<file path="src/rtl/bit_serial_alu_if.sv">
// Operand/result handshake bundle for bit_serial_alu.
// The master side is the operand source and result sink. The slave side is the ALU.
interface bit_serial_alu_if #(
    parameter int WIDTH = 8
);
    logic             in_valid;
    logic             in_ready;
    logic [WIDTH-1:0] op_a;
    logic [WIDTH-1:0] op_b;
    logic [1:0]       sel;
    logic             out_valid;
    logic             out_ready;
    logic [WIDTH-1:0] result;
    logic             busy;

    modport master (
        output in_valid, op_a, op_b, sel, out_ready,
        input  in_ready, out_valid, result, busy
    );

    modport slave (
        input  in_valid, op_a, op_b, sel, out_ready,
        output in_ready, out_valid, result, busy
    );
endinterface

</file>
<file path="src/rtl/bit_serial_alu.sv">
// Bit-serial logic unit: operands stream LSB-first through a one-bit ALU slice.
// The result word is assembled MSB-in and published once every bit is done.
//
// state   | meaning
// --------+------------------------------------------------------------
// S_IDLE  | ready for an operation; operands are latched on in_valid
// S_SHIFT | one bit per clock through the slice, WIDTH clocks in total
// S_DONE  | result presented, waiting for out_ready
module bit_serial_alu #(
    parameter int WIDTH = 8
) (
    input  logic            clk,
    input  logic            rst_n,
    bit_serial_alu_if.slave bus
);
    localparam int CNT_W = $clog2(WIDTH);
    localparam logic [CNT_W-1:0] CNT_LAST = CNT_W'(WIDTH - 1);

    typedef enum logic [1:0] {
        S_IDLE  = 2'd0,
        S_SHIFT = 2'd1,
        S_DONE  = 2'd2
    } state_t;

    state_t           state_q, state_d;
    logic [WIDTH-1:0] a_sh_q, a_sh_d;
    logic [WIDTH-1:0] b_sh_q, b_sh_d;
    logic [WIDTH-1:0] r_sh_q, r_sh_d;
    logic [WIDTH-1:0] result_q, result_d;
    logic [1:0]       sel_q, sel_d;
    logic [CNT_W-1:0] cnt_q, cnt_d;
    logic             y;
    logic [WIDTH-1:0] r_next;

    // One-bit slice: 00 OR, 01 AND, 10 NOR, 11 NAND
    function automatic logic bit_alu(input logic [1:0] s, input logic a, input logic b);
        logic r;
        case (s)
            2'b00:   r = a | b;
            2'b01:   r = a & b;
            2'b10:   r = ~(a | b);
            default: r = ~(a & b);
        endcase
        return r;
    endfunction

    assign y      = bit_alu(sel_q, a_sh_q[0], b_sh_q[0]);
    assign r_next = {y, r_sh_q[WIDTH-1:1]};

    // State and datapath registers with synchronous active-low reset
    always_ff @(posedge clk) begin
        if (!rst_n) begin
            state_q  <= S_IDLE;
            a_sh_q   <= '0;
            b_sh_q   <= '0;
            r_sh_q   <= '0;
            result_q <= '0;
            sel_q    <= '0;
            cnt_q    <= '0;
        end else begin
            state_q  <= state_d;
            a_sh_q   <= a_sh_d;
            b_sh_q   <= b_sh_d;
            r_sh_q   <= r_sh_d;
            result_q <= result_d;
            sel_q    <= sel_d;
            cnt_q    <= cnt_d;
        end
    end

    // Next-state and datapath update; result only changes on the final bit
    // so the published word never shows a partially shifted value
    always_comb begin
        state_d  = state_q;
        a_sh_d   = a_sh_q;
        b_sh_d   = b_sh_q;
        r_sh_d   = r_sh_q;
        result_d = result_q;
        sel_d    = sel_q;
        cnt_d    = cnt_q;
        case (state_q)
            S_IDLE: begin
                if (bus.in_valid) begin
                    a_sh_d  = bus.op_a;
                    b_sh_d  = bus.op_b;
                    sel_d   = bus.sel;
                    cnt_d   = '0;
                    state_d = S_SHIFT;
                end
            end
            S_SHIFT: begin
                r_sh_d = r_next;
                a_sh_d = a_sh_q >> 1;
                b_sh_d = b_sh_q >> 1;
                cnt_d  = cnt_q + CNT_W'(1);
                if (cnt_q == CNT_LAST) begin
                    result_d = r_next;
                    state_d  = S_DONE;
                end
            end
            S_DONE: begin
                if (bus.out_ready) begin
                    state_d = S_IDLE;
                end
            end
            default: state_d = S_IDLE;
        endcase
    end

    assign bus.in_ready  = (state_q == S_IDLE);
    assign bus.out_valid = (state_q == S_DONE);
    assign bus.busy      = (state_q != S_IDLE);
    assign bus.result    = result_q;
endmodule

</file>
<file path="src/flat_wrapper.sv">
// flat-port wrapper written by rule: the top's interface ports become plain ports
module bit_serial_alu_flat 
#(
    parameter int WIDTH = 8
)
  (clk, rst_n, bus_in_valid, bus_op_a, bus_op_b, bus_sel, bus_out_ready, bus_in_ready, bus_out_valid, bus_result, bus_busy);
  bit_serial_alu_if #(.WIDTH(WIDTH)) bus_i ();
  input  logic clk;
  input  logic rst_n;
  input wire logic [$bits(bus_i.in_valid)-1:0] bus_in_valid;
  input wire logic [$bits(bus_i.op_a)-1:0] bus_op_a;
  input wire logic [$bits(bus_i.op_b)-1:0] bus_op_b;
  input wire logic [$bits(bus_i.sel)-1:0] bus_sel;
  input wire logic [$bits(bus_i.out_ready)-1:0] bus_out_ready;
  output wire logic [$bits(bus_i.in_ready)-1:0] bus_in_ready;
  output wire logic [$bits(bus_i.out_valid)-1:0] bus_out_valid;
  output wire logic [$bits(bus_i.result)-1:0] bus_result;
  output wire logic [$bits(bus_i.busy)-1:0] bus_busy;
  assign bus_i.in_valid = bus_in_valid;
  assign bus_i.op_a = bus_op_a;
  assign bus_i.op_b = bus_op_b;
  assign bus_i.sel = bus_sel;
  assign bus_i.out_ready = bus_out_ready;
  assign bus_in_ready = bus_i.in_ready;
  assign bus_out_valid = bus_i.out_valid;
  assign bus_result = bus_i.result;
  assign bus_busy = bus_i.busy;
  bit_serial_alu #(.WIDTH(WIDTH)) u_core (.clk(clk), .rst_n(rst_n), .bus(bus_i));
endmodule
</file>
<file path="config.mk">
export PLATFORM = asap7
export DESIGN_NAME = bit_serial_alu_flat
export DESIGN_NICKNAME = d
export VERILOG_FILES = /design/src/rtl/bit_serial_alu_if.sv /design/src/rtl/bit_serial_alu.sv /design/src/flat_wrapper.sv
export SDC_FILE = /design/constraint.sdc
export NUM_CORES = 1
export LEC_CHECK = 0
export ABC_AREA = 1
export BUFFER_PORTS_ARGS = -buffer_cell BUFx2_ASAP7_75t_R
export CAP_MARGIN = 25
export CORE_MARGIN = 2.5
export CORE_UTILIZATION = 60
export CORNER = WC
export DETAILED_ROUTE_END_ITERATION = 8
export PLACE_DENSITY = 0.82
export SKIP_LAST_GASP = 1
export SLEW_MARGIN = 40
export SYNTH_ARGS = -nofsm -noshare
export SYNTH_HDL_FRONTEND = slang
export SYNTH_SLANG_ARGS = --single-unit
</file>
<file path="constraint.sdc">
# times in ps, capacitances in fF
create_clock -name clk -period 480 [get_ports clk]
set_input_delay 96 -clock clk [delete_from_list [all_inputs] [get_ports clk]]
set_output_delay 96 -clock clk [all_outputs]
set_load 5 [all_outputs]
</file>
==> results of run 1 <==
==> tightest hold or removal path: stages <==
cell and delay (ps):
BUFx2_ASAP7_75t_R 24, AOI22x1_ASAP7_75t_R 14, NOR2x1_ASAP7_75t_R 14
==> through the flow <==
| stage | hold slack, ps | setup WS (ps) | power, mW | util [%] |
|---|---|---|---|---|
| floorplan | 81.6 | 172 | 0.112 | - |
| CTS | 42.8 | 79.1 | 0.145 | 72.2 |
| global placement | 84.3 | 102 | 0.114 | 71.0 |
| global route | 39.4 | 66.6 | 0.149 | 72.2 |
| finish | 45.2 | 80.0 | 0.145 | 72.2 |
| detailed placement | 84.2 | 94.5 | 0.115 | 71.0 |
==> final cells by class <==
cell class | instances | area, µm² | area share (%)
Multi-Input combinational cell | 124 | 12.8 | 43.4
Sequential cell | 38 | 11.1 | 37.5
Timing Repair Buffer | 34 | 2.49 | 8.44
Tap cell | 46 | 1.34 | 4.54
Inverter | 28 | 1.31 | 4.44
Clock buffer | 6 | 0.481 | 1.63
==> power by group through the flow <==
stage	Sequential [mW]	Combinational [mW]	Clock, mW
floorplan	0.0858	0.0261	0
detailed placement	0.0863	0.0282	0
global placement	0.0862	0.0277	0
global route	0.0836	0.0297	0.0356
CTS	0.0833	0.0283	0.0337
finish	0.0832	0.0281	0.0337
==> flip-flops by register name (all words and copies together) (netlist names) <==
register,cells
u_core.a_sh_q,8
u_core.b_sh_q,8
u_core.bus.result,8
u_core.r_sh_q,7
u_core.cnt_q,3
u_core.sel_q,2
u_core.state_q,2
==> routing by layer <==
layer	routed length, µm	up-vias	track usage, %
M2	171	854	8.61
M7	0	-	0
M3	204	63	7.59
M5	37	0	2.46
M4	33	25	1.85
M6	0	0	0
M1	-	715	-
==> path summary, 6_finish.rpt <==
check / from / end / slack (ps)
setup / recovery: u_core.state_q[1] / bus_busy / 80
hold / removal: bus_op_b[7] / u_core.b_sh_q[7] / 45
setup reg to reg: u_core.state_q[0] / u_core.a_sh_q[3] / 91
hold reg to reg: u_core.r_sh_q[7] / u_core.r_sh_q[6] / 81
==> cell usage in the layout, fill, tap and decap left out, types with 2 or more instances in the layout <==
cell type and n:
OA21x2_ASAP7_75t_R 18, AOI21x1_ASAP7_75t_R 27, BUFx2_ASAP7_75t_R 38, NOR2x1_ASAP7_75t_R 6, AO21x1_ASAP7_75t_R 23, OAI21x1_ASAP7_75t_R 10, INVx2_ASAP7_75t_R 3, NAND2x2_ASAP7_75t_R 2
AOI211x1_ASAP7_75t_R 2, DFFHQNx1_ASAP7_75t_R 38, NAND2x1_ASAP7_75t_R 25, AOI22x1_ASAP7_75t_R 2, AND3x1_ASAP7_75t_R 4, INVx1_ASAP7_75t_R 24
==> cell families (layout without fill, tap and decap cells) <==
logic type,Yosys count,count (layout),share of synthesized area [%]
simple gates,41,41,14.7
flops,38,38,41.7
buf+inv,39,68,10.1
compound gates,83,83,33.6
==> results, run 1 <==
- After synthesis the netlist holds a flip-flop and latch count of 38.
- The area of the die is 136 µm².
- Static timing analysis puts the maximum clock frequency at 2500 MHz.
- The run finished with clean final reports.
- The routed design could run at a clock period as short as between 400 and 500 ps.
- The flip-flop cell with the highest count after synthesis is DFFHQNx1_ASAP7_75t_R.
- The initial utilization of the core area, before any placement, comes to approximately two thirds.
- The first global-routing pass estimated roughly 750 µm of wire.
- The count of maximum capacitance violations is 0.
- The vias per cell is roughly 6.0.
- The final routed wirelength across all metal layers is approximately 450 µm.
- The net switching power of the design is between 40 and 50 µW.
- In this run, distinct cell masters in the synthesized netlist total 24.
- The endpoint required time on the critical path is about 380 ps.
- Measured along the x axis, the die boundary spans approximately 12 µm.
- The analysis attributes to cell leakage a power of 322 nW.
- The arrival time at the worst endpoint is 304 ps.
- Relative to the synthesized area, the layout overhead comes to 11.1%.
- The summed instance area of the synthesized netlist is ~27 µm².
- In the synthesized netlist the async set-or-reset flop fraction comes to 0%.
- The number of antenna diodes in the final layout is 0.
- The chip height is between 10 and 15 µm.
- The Yosys warning count is 1.
- The number of top-level design ports is 33.
- Setup violations remaining at the end of the flow were counted as 0.
- The clock reaches the later pin of the worst-skew pair after about 77 ps.
- The largest individual stage delay along the critical path comes from the cell DFFHQNx1_ASAP7_75t_R.
- The max-slew violation total from the final report is 0.
- The critical path contains buffers and inverters numbering 2 combined.
- The clock transition at the register clock pins on the worst setup and hold paths after CTS is approximately 51 ps.
- On the worst path, the slowest cell contributes a delay of ~120 ps.
- In the final timing run, aggregate negative setup slack is 0 ps.
- In this design, the largest share of critical-path delay is due to flip-flops.
- The final-report hold violation count is 0.
- The remaining global-route overflow is 0.
- Measured against its own limit, the worst slew margin works out to 46.9%.
- The count of antenna-violating nets left after detailed routing is 0.
- The number of clock buffers inserted by TritonCTS is 5.
- The final instance area is between 20 and 30 µm².
- The worst hold path was traced through 3 stages.
- In the post-synthesis netlist, the biggest area contributors are DFFHQNx1_ASAP7_75t_R (42%), AOI21x1_ASAP7_75t_R (12%), NAND2x1_ASAP7_75t_R (8.2%), AO21x1_ASAP7_75t_R (7.6%), OA21x2_ASAP7_75t_R (6.9%).
- The first detailed-routing pass took 3 iterations.
- The slew of the pin with the lowest slew margin is approximately 170 ps.
- VDD sags by at most 1.83 mV.
- The floorplan has 23 rows.
- The critical path crosses 3 cells after its start point.
- The post-placement cell count is 270.
- Combinational cells account for 19.4% of the total power.
- After detailed routing, the average wire length per cell comes to 1.62 µm.
- The count of filler cells inserted in the layout is roughly 230.
- Cells with a size suffix above 1 make up between 20% and 30% of the layout.
- The worst setup path is captured at an output port.
- By count the netlist is led by DFFHQNx1_ASAP7_75t_R (38), AOI21x1_ASAP7_75t_R (27), NAND2x1_ASAP7_75t_R (25).
- The quantity of hold-fixing buffers added after cts is 0.
- The worst path uses 83.3% of the clock period.
- The post-synthesis cell count is 201.
- Setup repair after global routing left no endpoint under its margin.
- Gates resized during post-CTS repair numbered 0.
- The final route contains roughly 1700 vias.
- The top cell type's share of synthesized area is 41.7%.
- The clock net in this run drives a total of 38 sinks.
- For this design the ratio of total power to cell area is between 4000 and 5000 mW/mm².
- The critical path is of the flop to output port type.
- Synthesis produced a netlist with a net count of approximately 220.
- The signal on the critical path passes through AND2x2, INVx1, BUFx2.
- Entering global routing, the biggest net connects 33 pins.
- Once placement finished, the instance area stood at a little under 30 µm².
- The depth of the CTS H-tree is 2.
- The post-route non-filler standard cell count is ~280.
- The wire-length estimate of the detail-placed layout is about 350 µm.
- The number of global-route vias before repair was approximately 1700.
- The most repeated cell in the gate-level netlist after synthesis is DFFHQNx1_ASAP7_75t_R.
- The core region is slightly above 40 µm².
- STA classifies the critical path startpoint as a flop.
- After detailed routing, the number of remaining DRC violations is 0.
- The synthesized area per cell is between 0.1 and 0.15 µm².
- The clock network accounts for about a quarter of the total power.
- Clock tree synthesis selected as its root buffer the cell BUFx2_ASAP7_75t_R.
- The cell-internal power is roughly 100 µW.
- The final weighted congestion of routability-driven global placement is a little over 0.5.
- On the final layout, the worst clock skew is between 7 and 8 ps.
- TritonCTS built the clock tree.
- The final net count is about 250.
- The type of the worst min-delay path is primary input to flop.
- The quantity of I/O buffers inserted on ports is 32.
- The aggregate global-route resource usage is ~4.2%.
- The maximum count of clock buffers along a single path is 2.
- Measured in cells, the most critical reg-to-reg path has a length of 6.
- DFFHQNx1_ASAP7_75t_R takes more of the synthesized area than any other cell.
- The worst-path maximum fanout is 6.
- The initial detailed-routing violation count is between 50 and 60.
- In this run switching power makes up between 20% and 30% of total power.
- The sequential share of the synthesized area is a little over two fifths.
- The sequential cell fraction of total power is a little under three fifths.
- The post-CTS repair timing setup buffer count is 0.
Power figures use the tool's default switching activity.
==> run 2: changes to the inputs <==
--- a/config.mk
+++ b/config.mk
@@ -9,10 +9,10 @@
 export BUFFER_PORTS_ARGS = -buffer_cell BUFx2_ASAP7_75t_R
 export CAP_MARGIN = 25
 export CORE_MARGIN = 2.5
-export CORE_UTILIZATION = 60
+export CORE_UTILIZATION = 56
 export CORNER = WC
 export DETAILED_ROUTE_END_ITERATION = 8
-export PLACE_DENSITY = 0.82
+export PLACE_DENSITY = 0.77
 export SKIP_LAST_GASP = 1
 export SLEW_MARGIN = 40
 export SYNTH_ARGS = -nofsm -noshare
==> constraint.sdc (replaced) <==
# times in ps, capacitances in fF
create_clock -name clk -period 380 [get_ports clk]
set_input_delay 76 -clock clk [delete_from_list [all_inputs] [get_ports clk]]
set_output_delay 76 -clock clk [all_outputs]
set_load 5 [all_outputs]
==> run 2 against run 1 <==
- clock power rose by 53%
- global-route usage decreased by 0.056 points
- clock skew about the same
- largest cell class unchanged
- highest routed layer unchanged
==> results, run 2 (same netlist as run 1, synthesis figures left out) <==
- The post-detailed-route DRC marker count is 0.
- The first global-routing pass estimated around 740 µm of wire.
- The fraction of layout cells with a size suffix above 1 is a little under a third.
- The sequential cell fraction of total power is roughly 54%.
- The number of antenna diodes in the final layout is 0.
- The clock network accounts for 26.7% of the total power.
- The final period demand of the worst path is roughly 360 ps.
- The quantity of I/O buffers inserted on ports is 32.
- The final net count is ~260.
- Between clock sinks in the finished design, the worst skew comes to between 7 and 8 ps.
- Global routing used ~4.1% of the available tracks.
- After detailed placement, the total cell area comes to a little under 30 µm².
- The first detailed-routing pass ran for 2 iterations.
- The number of top-level design ports is 33.
- From left edge to right edge, the die measures 11.9 µm.
- The max-slew violation total from the final report is 0.
- In this run the critical register-to-register path is captured at u_core.a_sh_q[1].
- After detailed routing, the number of vias per cell comes to 5.89.
- The chip height is between 10 and 15 µm.
- The maximum achievable frequency is around 2800 MHz.
- The arrival time at the worst endpoint is 286 ps.
- STA classifies the critical path endpoint as an output port.
- TritonCTS created 5 clock buffers.
- Summing all non-filler instances in the final layout gives an area of 30.5 µm².
- The count of maximum capacitance violations is 0.
- Leaving out fill and tap cells, the most frequent cell in the layout is BUFx2_ASAP7_75t_R.
- STA puts the critical path data required time at around 300 ps.
- The power per unit of standard cell area is ~6300 mW/mm².
- The depth of the CTS H-tree is 2.
- Clock latency on the worst-skew pair, taken at its later pin, is 79 ps.
- The ratio of final minimum period to clock period is between 90% and 100%.
- The first routing iteration left 40 violations.
- For the worst flop-to-flop path, the logic depth is 6.
- Across all register-to-register paths, the minimum setup slack is roughly 22 ps.
- The worst-case headroom to the max-slew limit is 66.1%.
- The number of standard-cell rows in the floorplan is 24.
- TritonCTS built the clock tree.
- The worst hold path passes through 3 cells.
- The sum of net half-perimeters after detailed placement is between 300 and 400 µm.
- The worst vdd rail ir drop is between 1 and 1.5 mV.
- The clock tree root buffer cell is BUFx2_ASAP7_75t_R.
- For the pin with the worst max-slew slack, the measured transition is approximately 110 ps.
- The launch instance of the worst register-to-register path is u_core.state_q[1].
- The switching part of the total is between 20% and 30%.
- The remaining global-route overflow is 0.
- The category of the most critical setup path is flop to output port.
- After detailed routing, the average wire length per cell comes to 1.57 µm.
- The kind of start point of the critical path is a flop.
- In the layout the commonest cells are BUFx2_ASAP7_75t_R (39), DFFHQNx1_ASAP7_75t_R (38), AOI21x1_ASAP7_75t_R (27), NAND2x1_ASAP7_75t_R (25), INVx1_ASAP7_75t_R (24).
- The critical path startpoint is u_core.state_q[1].
- The analysis attributes to net switching a power of 54.6 µW.
- The final count of negative-setup-slack endpoints is 0.
- The combinational share of power is roughly a fifth.
- The core utilization of the finished layout is between 60% and 70%.
- The count of nets left with antenna violations once routing finished came out at 0.
- The area of the die is between 100 and 150 µm².
- The final weighted congestion of routability-driven global placement is around 0.53.
- After clock tree synthesis, the clock-pin slew on the worst setup and hold paths is 53 ps.
- Of all nets on the critical path, the largest fanout is 4.
- The final routed wirelength across all metal layers is 450 µm.
- The cell-internal power is between 100 and 150 µW.
- Setup repair after global routing left no endpoint under its margin.
- The final sum of negative setup slack is 0 ps.
- The number of global-route vias before repair is around 1700.
- The area growth from synthesis to layout is 14.7%.
- The maximum count of clock buffers along a single path is 2.
- The placeable core region is 44.1 µm².
- The reported leakage power is 342 nW.
- Summing over every cut layer, the via total after detailed routing is roughly 1700.
- The min-delay analysis places its worst path in the category primary input to flop.
- The starting utilization of the core area is 60.3%.
- The final-report hold violation count is 0.
- The total number of clock tree sinks is 38.
- For this design, the CTS-stage hold fixing added 0 buffers.
- The pin count of the biggest net entering global routing is 34.
- The flow ran to the end, and the final reports show no timing, DRC or antenna violations.
- The destination of the critical timing path is bus_busy.
[run 2: layout make-up]
cell class / count / area, µm²
tap: 48 / 1.40
timing repair buffer: 40 / 3.18
multi-input combinational: 124 / 12.8
inverter: 28 / 1.31
fill: 250 / 13.6
clock buffer: 8 / 0.714
sequential: 38 / 11.1
[run 2: worst max-delay path, cell delays in order (launching register included)]
cell and delay (ps):
DFFHQNx1_ASAP7_75t_R 109, AND2x2_ASAP7_75t_R 48, INVx1_ASAP7_75t_R 14, BUFx3_ASAP7_75t_R 35
[run 2: per-stage QoR]
| step | hold WS [ps] | std cells | power (mW) | setup WS [ps] |
|---|---|---|---|---|
| 3_5_place_dp | 85.1 | 276 | 0.145 | 34.5 |
| 4_1_cts | 17.4 | 286 | 0.193 | 9.41 |
| 6_report | 19.5 | 286 | 0.193 | 17.6 |
| 2_1_floorplan | 81.6 | 201 | 0.141 | 73.4 |
| 5_1_grt | 12.9 | 286 | 0.199 | 2.70 |
| 3_3_place_gp | 84.5 | 276 | 0.145 | 41.0 |
[run 2: what timing repair did]
item                       in CTS  in global routing
hold endpoints to repair        0                  0
setup buffers                   2                  0
resized for setup               0                  2
pin swaps                       0                  1
setup endpoints to repair       1                  2
[run 2: power by group through the flow]
stage	Combinational, mW	Sequential [mW]	Clock [mW]
after CTS	0.0366	0.105	0.0516
after global routing	0.0384	0.105	0.0552
after detailed placement	0.0365	0.109	0
after global placement	0.0359	0.109	0
final	0.0364	0.105	0.0515
after floorplan	0.0329	0.108	0
[run 2: worst min path at each step]
stage,endpoint,start,slack (ps)
after floorplan,u_core.bus.result[3],u_core.r_sh_q[4],82
after global placement,u_core.bus.result[4],u_core.r_sh_q[5],84
after detailed placement,u_core.bus.result[4],u_core.r_sh_q[5],85
after CTS,u_core.a_sh_q[7],bus_op_a[7],17
after global routing,u_core.a_sh_q[7],bus_op_a[7],13
final,u_core.a_sh_q[7],bus_op_a[7],19
[run 2: layer usage]
layer  share of wire, %  wire, µm  vias up  GRT usage (%)
M1                    -         -      729              -
M2                   38       169      864           7.97
M3                   48       214       66           7.89
M4                  7.6        34       25           2.30
M5                  7.3        33        0           2.03
M6                    0         0        0              0
M7                    0         0        -              0
